### src/rtl/alu_pkg.sv
// Shared definitions for the ALU instruction controller: opcode constants and FSM state encoding.
package alu_pkg;

    localparam logic [1:0] ALUOP_ADD = 2'b00;
    localparam logic [1:0] ALUOP_SUB = 2'b01;
    localparam logic [1:0] ALUOP_AND = 2'b10;
    localparam logic [1:0] ALUOP_OR  = 2'b11;

    typedef enum logic [1:0] {
        ST_IDLE = 2'b00,
        ST_EXEC = 2'b01,
        ST_WB   = 2'b10
    } state_e;

endpackage

### src/rtl/alu_regfile.sv
// Register file: one synchronous write port, two asynchronous operand read ports and one
// asynchronous debug read port. Every entry clears on reset.
module alu_regfile #(
    parameter int DW = 4,
    parameter int AW = 2
) (
    input  logic          clk,
    input  logic          rst,
    input  logic          we,
    input  logic [AW-1:0] waddr,
    input  logic [DW-1:0] wdata,
    input  logic [AW-1:0] ra1,
    output logic [DW-1:0] rd1,
    input  logic [AW-1:0] ra2,
    output logic [DW-1:0] rd2,
    input  logic [AW-1:0] dbg_addr,
    output logic [DW-1:0] dbg_data
);

    logic [DW-1:0] mem_q [2**AW];

    // NOTE: this array is reset because every register must read 0 straight after reset;
    // that forces flops rather than a RAM macro, which is fine at this size. State is
    // assigned with <= so that all flops sample pre-edge values.
    always_ff @(posedge clk or posedge rst) begin
        if (rst) begin
            for (int i = 0; i < 2**AW; i++) begin
                mem_q[i] <= '0;
            end
        end else if (we) begin
            mem_q[waddr] <= wdata;
        end
    end

    assign rd1      = mem_q[ra1];
    assign rd2      = mem_q[ra2];
    assign dbg_data = mem_q[dbg_addr];

endmodule

### src/rtl/alu_ctrl.sv
// Instruction controller driving a downstream registered ALU (IDLE -> EXEC -> WB, LI skips EXEC).
// Optional zero/negative flags are compiled in when ALU_CTRL_FLAGS_EN is defined.
module alu_ctrl
    import alu_pkg::*;
#(
    parameter int DW = 4,
    parameter int AW = 2
) (
    input  logic          clk,
    input  logic          rst,
    input  logic          in_valid,
    output logic          in_ready,
    input  logic          in_li,
    input  logic [1:0]    in_op,
    input  logic [AW-1:0] in_rd,
    input  logic [AW-1:0] in_rs1,
    input  logic [AW-1:0] in_rs2,
    input  logic [DW-1:0] in_imm,
    output logic [DW-1:0] alu_a,
    output logic [DW-1:0] alu_b,
    output logic [1:0]    alu_op,
    input  logic [DW-1:0] alu_result,
    output logic          done,
    input  logic [AW-1:0] dbg_addr,
    output logic [DW-1:0] dbg_data,
    output logic          z_flag,
    output logic          n_flag
);

    state_e        state_q;
    logic [AW-1:0] rd_q;
    logic [DW-1:0] imm_q;
    logic          li_q;
    logic [DW-1:0] alu_a_q;
    logic [DW-1:0] alu_b_q;
    logic [1:0]    alu_op_q;
    logic          done_q;

    logic          accept;
    logic          rf_we;
    logic [DW-1:0] rf_wdata;
    logic [DW-1:0] rf_rd1;
    logic [DW-1:0] rf_rd2;

    assign in_ready = (state_q == ST_IDLE);
    assign accept   = in_valid && in_ready;
    assign rf_we    = (state_q == ST_WB);
    assign rf_wdata = li_q ? imm_q : alu_result;

    alu_regfile #(
        .DW (DW),
        .AW (AW)
    ) u_regfile (
        .clk      (clk),
        .rst      (rst),
        .we       (rf_we),
        .waddr    (rd_q),
        .wdata    (rf_wdata),
        .ra1      (in_rs1),
        .rd1      (rf_rd1),
        .ra2      (in_rs2),
        .rd2      (rf_rd2),
        .dbg_addr (dbg_addr),
        .dbg_data (dbg_data)
    );

    // Operands are captured at the accept edge so they are stable for the whole EXEC cycle
    // and the ALU registers its result at the EXEC->WB edge.
    always_ff @(posedge clk or posedge rst) begin
        if (rst) begin
            state_q  <= ST_IDLE;
            rd_q     <= '0;
            imm_q    <= '0;
            li_q     <= 1'b0;
            alu_a_q  <= '0;
            alu_b_q  <= '0;
            alu_op_q <= ALUOP_ADD;
            done_q   <= 1'b0;
        end else begin
            case (state_q)
                ST_IDLE: begin
                    done_q <= 1'b0;
                    if (accept) begin
                        rd_q  <= in_rd;
                        imm_q <= in_imm;
                        li_q  <= in_li;
                        if (in_li) begin
                            state_q <= ST_WB;
                            done_q  <= 1'b1;
                        end else begin
                            state_q  <= ST_EXEC;
                            alu_a_q  <= rf_rd1;
                            alu_b_q  <= rf_rd2;
                            alu_op_q <= in_op;
                        end
                    end
                end
                ST_EXEC: begin
                    state_q <= ST_WB;
                    done_q  <= 1'b1;
                end
                ST_WB: begin
                    state_q <= ST_IDLE;
                    done_q  <= 1'b0;
                end
                default: begin
                    state_q <= ST_IDLE;
                    done_q  <= 1'b0;
                end
            endcase
        end
    end

    assign alu_a  = alu_a_q;
    assign alu_b  = alu_b_q;
    assign alu_op = alu_op_q;
    assign done   = done_q;

`ifdef ALU_CTRL_FLAGS_EN
    logic z_q;
    logic n_q;

    always_ff @(posedge clk or posedge rst) begin
        if (rst) begin
            z_q <= 1'b0;
            n_q <= 1'b0;
        end else if (state_q == ST_WB && !li_q) begin
            z_q <= (alu_result == '0);
            n_q <= alu_result[DW-1];
        end
    end

    assign z_flag = z_q;
    assign n_flag = n_q;
`else
    assign z_flag = 1'b0;
    assign n_flag = 1'b0;
`endif

endmodule

### config.mk
export PLATFORM = asap7
export DESIGN_NAME = alu_ctrl
export DESIGN_NICKNAME = d
export VERILOG_FILES = /design/src/rtl/alu_pkg.sv /design/src/rtl/alu_regfile.sv /design/src/rtl/alu_ctrl.sv
export SDC_FILE = /design/constraint.sdc
export NUM_CORES = 1
export LEC_CHECK = 0
export BUFFER_PORTS_ARGS = -buffer_cell BUFx4_ASAP7_75t_R
export CAP_MARGIN = 20
export CORE_MARGIN = 1
export CORE_UTILIZATION = 35
export CORNER = TC
export DETAILED_ROUTE_END_ITERATION = 12
export PLACE_DENSITY = 0.63
export SYNTH_ARGS = -nofsm -noshare
export SYNTH_HDL_FRONTEND = slang
export SYNTH_SLANG_ARGS = --single-unit
### constraint.sdc
# times in ps, capacitances in fF
create_clock -name clk -period 456 [get_ports clk]
set_input_delay 91.2 -clock clk [delete_from_list [all_inputs] [get_ports clk]]
set_output_delay 91.2 -clock clk [all_outputs]
set_load 5 [all_outputs]
# Word level (Yosys, flattened, before mapping)
# Index checks and enable logic that the tools add are counted.
# totals
ff_bits	36
input_bits	22
out_inout_bits	18
elab_cells	49
# classes
order_cmp	5
eq_ne	3
muxes	19
bitwise	5
reduce_logical	5
# ops
operator	count
$mux W4	8
$bmux W4 S2	3
$bwmux W16	1
$ge A3 B3 Y1 const B	4
$not A2 Y3	4
$demux W4 S2	1
$mux W2	2
$pmux W2 S2	1
$lt A3 B1 Y1 const B	1
$reduce_and A3 Y1	1
$eq A2 B1 Y1 const B	1
$eq A2 B2 Y1 const B	1
$logic_and A1 B1 Y1	2
$logic_not A2 Y1	1
$mux W1	2
$ne A2 B1 Y1 const B	1
$pmux W1 S2	1
$reduce_and A2 Y1	1
$not A1 Y1	1

# Logic depth before layout (Yosys ltp)
# Gate-level depths: netlist of the first run.
# logic_depth
ltp_word	6
depth_mapped	7

# Modules after synthesis
# Synthesis of the first run repeated with hierarchy kept, for this count alone.
# hier_totals
hier_cells	234
hier_area_um2	32.309
# modules_own_cells
module	instances	cells_each	area_each_um2	seq_area_each_um2
alu_regfile	1	142	18.590	6.065
alu_ctrl	1	92	13.720	7.582

# Worst setup path after synthesis of the first run
# No wires, ideal clock.
# synth_timing
path_kind	input to output
start	input dbg_addr[1]
end	output dbg_data[0]
arrival_time_ps	226.1
required_time_ps	364.8
slack_ps	138.7
stages	4
path_buffers	2
path_cell_list	BUFx2 BUFx2 OA211x2 AO21x1
# synth_between
elab_chain_len	4
# synth_rtl
element	line_no	rtl
from (decl)	alu_ctrl.sv:24	input logic [AW-1:0] dbg_addr,
$not A2 Y3 (implied by the code)	alu_regfile.sv:37	assign dbg_data = mem_q[dbg_addr];
$bmux W4 S2	alu_regfile.sv:37	
$mux W4 (implied by the code) (2 in a row)	alu_regfile.sv:37	
to (decl)	alu_ctrl.sv:25	output logic [DW-1:0] dbg_data,
# Every way passes these cells. The select of a mux whose other input is x is not followed.

# Final worst setup path of the first run
# layout_timing
start	register u_regfile.mem_q[1] (netlist bit)
end	output dbg_data[1]
# layout_between
elab_chain_len	3
# layout_rtl
element	line_no	rtl
from (decl)	alu_regfile.sv:20	logic [DW-1:0] mem_q [2**AW];
from (signal, indexed assignment)	alu_regfile.sv:31	mem_q[waddr] <= wdata;
$bmux W4 S2	alu_regfile.sv:37	
$mux W4 (implied by the code) (2 in a row)	alu_regfile.sv:37	
# Every way passes these cells. The select of a mux whose other input is x is not followed.

==> results of run 1 <==
## synthesized netlist by cell type (all sizes together)
cell	n	area share
BUF	17	0.056
OR3	10	0.029
OA21	37	0.13
OA211	20	0.078
INV	32	0.048
AND2	3	0.0087
NOR2	3	0.0087
OR2	1	0.0029
AO21	8	0.023
AOI21	1	0.0039
TIEHI	1	0.0015
OR4	4	0.014
NAND3	1	0.0097
NAND2	47	0.14
TIELO	1	0.0015
DFFASRHQN	36	0.45
## metrics by stage
step / cells / cell area [µm²] / worst slack [ps] / utilization
after global placement: 347 / 35.82 / 137.7 / 0.4226
after global routing: 355 / 36.51 / 117.5 / 0.4307
after detailed placement: 347 / 35.82 / 136.6 / 0.4226
after floorplan: 258 / 31.67 / 138.7 / -
final: 355 / 36.51 / 126.7 / 0.4307
after CTS: 355 / 36.51 / 123.6 / 0.4307
## final timing paths
path | start | end | slack (ps) | cells past startpoint
setup / recovery | u_regfile.mem_q[1]$_DFFE_PP0P_ | dbg_data[1] | 127 | 4
hold / removal | in_rd[1] | rd_q[1]$_DFFE_PP0P_ | 63 | 2
setup reg to reg | state_q[1]$_DFFE_PP0P_ | alu_b[3]$_DFFE_PP0P_ | 190 | 4
hold reg to reg | u_regfile.mem_q[13]$_DFFE_PP0P_ | u_regfile.mem_q[13]$_DFFE_PP0P_ | 69 | 2
max in group asynchronous | rst | u_regfile.mem_q[12]$_DFFE_PP0P_ | 347 | 3
min in group asynchronous | rst | alu_b[1]$_DFFE_PP0P_ | 78 | 3
## worst reg2reg max path: cells and delay by family, from the launching register on
family,cells,stage delay (ps)
simple gates,3,135
compound gates,1,22
flops,1,94
## kinds of logic after synthesis
family,after synthesis
other,2
flip-flops,36
AO/OA/AOI/OAI,66
buffers and inverters,49
AND/OR/NAND/NOR,69
## where the power goes
group          leakage (nW)  internal [mW]  switching, mW
Sequential             6.69          0.138         0.0359
Clock                 0.716         0.0227         0.0301
Combinational          16.2         0.0975         0.0811
## registers in the layout, indices dropped and copies added (netlist names)
register and cells:
done 1, alu_a 4, alu_op 2, alu_b 4, state_q 2, rd_q 2
imm_q 4, li_q 1, u_regfile.mem_q 16
## layout make-up
cell class                      count  area, µm²  share of cell area
Sequential cell                    36      13.65              0.3738
Multi-Input combinational cell    135      13.22              0.3622
Timing Repair Buffer               38      3.864              0.1058
Tap cell                           68      1.983             0.05431
Tie cell                           38      1.662             0.04553
Inverter                           32      1.443             0.03954
Clock buffer                        8     0.6853             0.01877
## layer usage
metal	vias to the layer above	GRT usage	wire length (µm)
M7	-	0	0
M6	0	0	0
M5	0	0.01743	19
M4	26	0.02454	41
M3	78	0.1021	243
M2	1107	0.1257	220
M1	808	-	-
==> results.toml, run 1 <==
[final_layout]
nets = 308
fillers = 460
drive_above_1_share = 0.3798
final_common_cell = "NAND2x1"
final_cell_mix = "47 x NAND2x1, 37 x OA21x2, 37 x BUFx4, 36 x DFFASRHQNx1, 36 x TIEHIx1"
diodes = 0
syn2layout_area_growth_pct = 21.32

[setup_path]
crit_path_max_fanout = 4
path_class = "register to output pin"
critPathBufInv = 1
cpMaxStageDelayCell = "DFFASRHQNx1"
cp-end-kind = "output pin"
cp.arrival_ps = 238
critical-path-max-stage-delay_ps = 83
start_kind = "register"
path_cells = "NAND2x1, OA211x2, AO21x1, BUFx4"
required_ps = 365
crit_family = "flip-flops"

[drt]
via_per_inst = 5.687
ant_nets = 0
wl_um = 524
num_vias = 2019
drc_errors = 0
avgRoutedWirePerCell_um = 1.476
drtIter0Drc = 49
drtPass1Iterations = 6

[timing]
finalSetupViolCount = 0
worstMarginPinSlew_ps = 106.1
fmax_ghz = 3.037
fin_crit_sh = 0.7220
min_period_ps = 329.3
drv_slew = 0
hold_viol_final = 0
grt_setup_unrepaired = "no"
slew_headroom = 0.6683
skew_ps = 4.469
hold-worst-slack_ps = 62.90
fin_setup_tns_ps = 0

[placed_design]
port_buffers = 37
place.gp.congestion = 0.5215
dp_hpwl_um = 407.5

[yosys]
syn_inst = 222
synth-compound-area-share = 0.2301
avgSynthCellArea_um2 = 0.1356
synth_adder_area_share = 0
synth_comb_area_leader = "compound AO/OA/AOI/OAI gates"
seq_area_frac_synth = 0.4535
synth-seq-cells = 36
synth-simple-area-share = 0.2093
syn_area_um2 = 30.09
synthXorXnorAreaFrac = 0
synth-warning-count = 1
synthDistinctLibCells = 21

[cts]
cts.repair.resized = 0
cts_tree = "built"
postCtsHoldBufs = 0
clk_pin_slew_worst_paths_ps = 33
post-cts-setup-buffers = 0
clk_latency_ps = 52
cts_htree_levels = 2
clockBufferDepth = 2
numCtsBuffers = 5
cts.sinks = 36
root_buffer = "BUFx2"

[die]
start_util = 0.3550
rows = 34
die_x_um = 11.27
die_y_um = 11.27
core_um2 = 84.77
pin_count = 40
die_area_um2 = 127.1

[power_and_ir_drop]
finalPower_mw = 0.4049
powerDensity_nw_per_um2 = 11090
leakagePower_nw = 23.63
vdd_ir_drop_max_mv = 2.293

[grt]
first_global_vias = 1926
grt_pass1_wl_um = 889
grt_usage = 0.05473
grt_max_degree = 37
overflow = 0

[run_status]
status = "finished, final reports clean"

[hold_path]
hold_path_class = "input port to register"

[flow_run]
max-cap-violations = 0
Note: power is estimated with default switching activity, not from simulation.
==> inputs of run 2 (changes only) <==
--- a/config.mk
+++ b/config.mk
@@ -5,13 +5,14 @@
 export SDC_FILE = /design/constraint.sdc
 export NUM_CORES = 1
 export LEC_CHECK = 0
+export ABC_AREA = 1
 export BUFFER_PORTS_ARGS = -buffer_cell BUFx4_ASAP7_75t_R
 export CAP_MARGIN = 20
 export CORE_MARGIN = 1
 export CORE_UTILIZATION = 35
 export CORNER = TC
 export DETAILED_ROUTE_END_ITERATION = 12
-export PLACE_DENSITY = 0.63
+export PLACE_DENSITY = 0.64
 export SYNTH_ARGS = -nofsm -noshare
 export SYNTH_HDL_FRONTEND = slang
 export SYNTH_SLANG_ARGS = --single-unit
==> constraint.sdc (replaced) <==
# times in ps, capacitances in fF
create_clock -name clk -period 270 [get_ports clk]
set_input_delay 54 -clock clk [delete_from_list [all_inputs] [get_ports clk]]
set_output_delay 54 -clock clk [all_outputs]
set_load 5 [all_outputs]
==> results.toml, run 2 <==
[run_status]
status = "finished, final reports clean"

[yosys]
synthDistinctLibCells = 21
synth-warning-count = 1
seq_area_frac_synth = 0.4061
syn_inst = 253
yosysMostFrequentCell = "OAI21x1"
ys_async_sr_fraction = 1.000
avgSynthCellArea_um2 = 0.1328
synth-seq-cells = 36
synth_ff_type = "DFFASRHQNx1"
yosysTopAreaCell = "DFFASRHQNx1"
synth_common_cells = "40 x OAI21x1, 36 x DFFASRHQNx1, 36 x INVx1"
synth_area_leaders = "DFFASRHQNx1 41%, OAI21x1 14%, AOI21x1 9.7%"
synth_top_area_share = 0.4061
syn_area_um2 = 33.61

[timing]
finalSetupViolCount = 0
hold-worst-slack_ps = 19.18
slew_headroom = 0.6448
hold_viol_final = 0
fin_crit_sh = 0.9684
worstMarginPinSlew_ps = 113.7
min_period_ps = 261.5
grt_setup_unrepaired = "yes"
drv_slew = 0
fin_setup_tns_ps = 0
skew_ps = 5.136
fmax_ghz = 3.825

[setup_path]
path_cells = "AO21x1, AO21x1, NAND2x1, BUFx4f"
crit_path_max_fanout = 2
path_class = "register to output pin"
cpMaxStageDelayCell = "DFFASRHQNx1"
start_kind = "register"
cp.arrival_ps = 207
critical-path-max-stage-delay_ps = 68
path_common_cell = "AO21x1"
required_ps = 216
cp-end-kind = "output pin"

[final_layout]
diodes = 0
syn2layout_area_growth_pct = 22.00
nets = 350
final_common_cell = "OAI21x1"
final_cell_mix = "40 x OAI21x1, 36 x INVx1, 36 x DFFASRHQNx1, 36 x TIEHIx1, 33 x BUFx4"
drive_above_1_share = 0.2249
fillers = 485
largest_register = "u_regfile.mem_q"
largest_register_ffs = 16
fin_util = 0.4463

[placed_design]
place.gp.congestion = 0.5539
port_buffers = 37
dp_hpwl_um = 501.2

[drt]
routed-wl-m4_um = 46
wl_um = 653
drc_errors = 0
drtIter0Drc = 46
num_vias = 2288
ant_nets = 0
drtPass1Iterations = 4
wl_m3_um = 304
avgRoutedWirePerCell_um = 1.637
drt-m2-wl_um = 286
via_per_inst = 5.734

[grt]
first_global_vias = 2153
grt_usage = 0.06076
grt_pass1_wl_mm = 1.060
grt_max_degree = 37
overflow = 0

[die]
die_y_um = 11.80
die_x_um = 11.80
pin_count = 40
start_util = 0.3659
die_area_um2 = 139.2
core_um2 = 91.85
rows = 35

[cts]
clk_pin_slew_worst_paths_ps = 36
cts.sinks = 36
numCtsBuffers = 5
cts_tree = "built"
root_buffer = "BUFx2"
clockBufferDepth = 2
cts_htree_levels = 2
clk_latency_ps = 54

[hold_path]
hold_path_class = "input port to register"

[power_and_ir_drop]
vdd_ir_drop_max_mv = 4.329
powerDensity_nw_per_um2 = 17980
leakagePower_nw = 25.04

[flow_run]
max-cap-violations = 0
-- run 2: cell count changes in the layout (fill, tap and decap cells not counted), moves of 7 or more --
cell / previous run / this run
NAND2x1: 47 / 20
NOR2x1: 3 / 29
OA211x2: 20 / 0
AOI21x1: 1 / 28
AO21x1: 8 / 24
AND2x2: 3 / 10
OA21x2: 37 / 0
OAI21x1: 0 / 40
OR3x1: 10 / 0
-- run 2: repair_timing --
action                                  in CTS  in global routing
setup buffers                                1                  1
pin swaps                                    0                  3
endpoints found under the setup margin       1                  4
resized for setup                            0                  6
hold buffers                                 0                  0
-- run 2: logic make-up (layout without fill, tap and decap cells) --
kind of cell    count (synthesis)  in the layout  share of synthesized area
simple gates                   68             68                     0.1909
other cells                     2             38                   0.002603
buf+inv                        52             92                    0.09284
compound gates                 95             95                     0.3076
flops                          36             36                     0.4061
-- run 2: where the power goes --
group	leakage (nW)	switching (mW)	internal (mW)
Clock	0.605	0.0558	0.0285
Combinational	18.1	0.238	0.146
Sequential	6.36	0.0402	0.228
-- run 2: area by class of cell --
cell class	count	area, µm²	share of cell area
Multi-Input combinational cell	163	16.75	0.4086
Inverter	41	1.866	0.04552
Clock buffer	7	0.5103	0.01245
Tie cell	38	1.662	0.04054
Clock inverter	1	0.1021	0.002489
Sequential cell	36	13.65	0.3329
Tap cell	70	2.041	0.04979
Timing Repair Buffer	43	4.418	0.1078
-- run 2: stage by stage --
stage | area [µm²] | instances | worst slack, ps | power [mW]
CTS | 40.79 | 398 | 1.275 | 0.7347
detailed placement | 40.10 | 389 | 15.71 | 0.6539
global placement | 40.10 | 389 | 17.00 | 0.6528
floorplan | 35.18 | 289 | 40.68 | 0.5712
finish | 41.00 | 399 | 8.534 | 0.7371
global route | 41.00 | 399 | -1.280 | 0.7672
-- run 2: critical path, delay by kind of cell (launching register included) --
| family | cells | cell delay [ps] |
|---|---|---|
| AO/OA/AOI/OAI | 2 | 49 |
| buffers and inverters | 1 | 23 |
| flip-flops | 1 | 68 |
| AND/OR/NAND/NOR | 1 | 14 |
-- run 2: path summary, 6_finish.rpt --
| kind | from | endpoint | slack [ps] | depth (start not counted) |
|---|---|---|---|---|
| max in group asynchronous | rst | u_regfile.mem_q[14]$_DFFE_PP0P_ | 196 | 3 |
| worst min-delay path | in_op[1] | alu_op[1]$_DFFE_PP0P_ | 19 | 3 |
| worst max-delay path | u_regfile.mem_q[3]$_DFFE_PP0P_ | dbg_data[3] | 9 | 4 |
| worst min register to register | alu_b[1]$_DFFE_PP0P_ | alu_b[1]$_DFFE_PP0P_ | 65 | 3 |
| worst max register to register | state_q[0]$_DFFE_PP0P_ | u_regfile.mem_q[14]$_DFFE_PP0P_ | 53 | 5 |
| min in group asynchronous | rst | alu_a[2]$_DFFE_PP0P_ | 40 | 3 |
-- run 2: routing by layer --
layer,vias to the layer above,GRT usage
M7,-,0
M6,0,0
M5,2,0.01625
M4,22,0.02355
M3,88,0.1115
M2,1255,0.1478
M1,921,-
==> inputs of run 3 (changes only) <==
--- a/config.mk
+++ b/config.mk
@@ -6,13 +6,13 @@
 export NUM_CORES = 1
 export LEC_CHECK = 0
 export ABC_AREA = 1
-export BUFFER_PORTS_ARGS = -buffer_cell BUFx4_ASAP7_75t_R
 export CAP_MARGIN = 20
 export CORE_MARGIN = 1
 export CORE_UTILIZATION = 35
 export CORNER = TC
 export DETAILED_ROUTE_END_ITERATION = 12
-export PLACE_DENSITY = 0.64
+export DONT_BUFFER_PORTS = 1
+export PLACE_DENSITY = 0.6
 export SYNTH_ARGS = -nofsm -noshare
 export SYNTH_HDL_FRONTEND = slang
 export SYNTH_SLANG_ARGS = --single-unit
==> results.toml, run 3 (synthesis gave the netlist of run 2 again) <==
[setup_path]
r2r-start = "state_q[1]$_DFFE_PP0P_"
crit_path_max_fanout = 2
cp.arrival_ps = 202
rr_worst_depth = 4
r2r-end = "u_regfile.mem_q[11]$_DFFE_PP0P_"
cp-end-kind = "output pin"
required_ps = 216
path_class = "register to output pin"
start_kind = "register"
reg2reg_setup_slack_ps = 48

[die]
die_x_um = 11.80
pin_count = 40
die_y_um = 11.80
start_util = 0.3659
die_area_um2 = 139.2
rows = 35
core_um2 = 91.85

[final_layout]
finalNonFillerCells = 368
diodes = 0
largest_register = "u_regfile.mem_q"
largest_register_ffs = 16
final_cell_mix = "40 x OAI21x1, 36 x INVx1, 36 x DFFASRHQNx1, 36 x TIEHIx1, 29 x NOR2x1"
drive_above_1_share = 0.1443
final_common_cell = "OAI21x1"
fillers = 503
nets = 319
syn2layout_area_growth_pct = 12.15

[flow_run]
max-cap-violations = 0

[power_and_ir_drop]
powerDensity_nw_per_um2 = 18440
leakagePower_nw = 20.89
vdd_ir_drop_max_mv = 3.192
finalPower_mw = 0.6951

[cts]
cts_tree = "built"
cts.repair.resized = 0
numCtsBuffers = 5
clk_latency_ps = 52
clockBufferDepth = 2
root_buffer = "BUFx2"
cts.sinks = 36
cts_htree_levels = 2
clk_pin_slew_worst_paths_ps = 35

[placed_design]
placed_cells = 352
port_buffers = 0
place.gp.congestion = 0.5549
dp_hpwl_um = 503.3

[drt]
num_vias = 2159
wl_um = 652
drtIter0Drc = 36
ant_nets = 0
drtPass1Iterations = 3
via_per_inst = 5.867
drc_errors = 0
avgRoutedWirePerCell_um = 1.772

[timing]
grt_setup_unrepaired = "no"
min_period_ps = 255.7
finalSetupViolCount = 0
drv_slew = 0
fin_setup_tns_ps = 0
slew_headroom = 0.6452
worstMarginPinSlew_ps = 113.6
hold-worst-slack_ps = 14.06
skew_ps = 4.483
fin_crit_sh = 0.9469
fmax_ghz = 3.912
hold_viol_final = 0

[hold_path]
hold_path_class = "input port to asynchronous set/reset pin"

[grt]
grt_pass1_wl_mm = 1.047
overflow = 0
grt_max_degree = 37
first_global_vias = 2034
grt_usage = 0.06038

[run_status]
status = "finished, final reports clean"
-- run 3: critical path, stage by stage (launching register included) --
cell and delay, ps:
DFFASRHQNx1 70, AO21x1 27, AO21x1 24, NAND2x1 29
-- run 3: where the power goes --
| group | switching [mW] | internal, mW |
|---|---|---|
| sequential | 0.0411 | 0.228 |
| combinational | 0.224 | 0.104 |
| clock | 0.0530 | 0.0451 |
| total | 0.318 | 0.377 |
-- run 3: stage by stage --
stage | area (µm²) | worst slack, ps | util
6_report | 37.69 | 14.35 | 0.4103
5_1_grt | 37.69 | 5.032 | 0.4103
4_1_cts | 37.47 | 11.63 | 0.4079
3_5_place_dp | 36.32 | 48.41 | 0.3954
3_3_place_gp | 36.32 | 49.86 | 0.3954
2_1_floorplan | 35.18 | 40.68 | -
-- run 3: per-layer routing --
metal  share of wire  up-vias  wire length [µm]  track usage
M1                 -      859                 -            -
M3              0.48      103               311       0.1162
M2              0.39     1181               257       0.1388
M7                 0        -                 0            0
M6                 0        0                 0            0
M4              0.10       16                68      0.02820
M5             0.023        0                15      0.01294
-- run 3: worst max path at each step --
| stage | startpoint | to | slack [ps] | cells past startpoint |
|---|---|---|---|---|
| 5_1_grt | u_regfile.mem_q[0]$_DFFE_PP0P_ | dbg_data[0] | 5 | 3 |
| 3_3_place_gp | state_q[1]$_DFFE_PP0P_ | u_regfile.mem_q[9]$_DFFE_PP0P_ | 50 | 4 |
| 4_1_cts | u_regfile.mem_q[15]$_DFFE_PP0P_ | dbg_data[3] | 12 | 3 |
| 2_1_floorplan | dbg_addr[0] | dbg_data[0] | 41 | 5 |
| 6_report | u_regfile.mem_q[15]$_DFFE_PP0P_ | dbg_data[3] | 14 | 3 |
| 3_5_place_dp | state_q[1]$_DFFE_PP0P_ | u_regfile.mem_q[11]$_DFFE_PP0P_ | 48 | 4 |
-- run 3: final cells by class --
| cell class | count | area [µm²] | share of cell area |
|---|---|---|---|
| Clock buffer | 7 | 0.7144 | 0.01896 |
| Clock inverter | 1 | 0.07290 | 0.001934 |
| Inverter | 41 | 1.866 | 0.04952 |
| Multi-Input combinational cell | 163 | 16.75 | 0.4445 |
| Timing Repair Buffer | 12 | 0.9331 | 0.02476 |
| Tap cell | 70 | 2.041 | 0.05416 |
| Tie cell | 38 | 1.662 | 0.04410 |
| Sequential cell | 36 | 13.65 | 0.3621 |
-- run 3: repair_timing --
action                                  4_1_cts  5_1_grt
hold buffers                                  5        3
hold endpoints to repair                      5        3
setup buffers                                 0        0
endpoints found under the setup margin        0        0
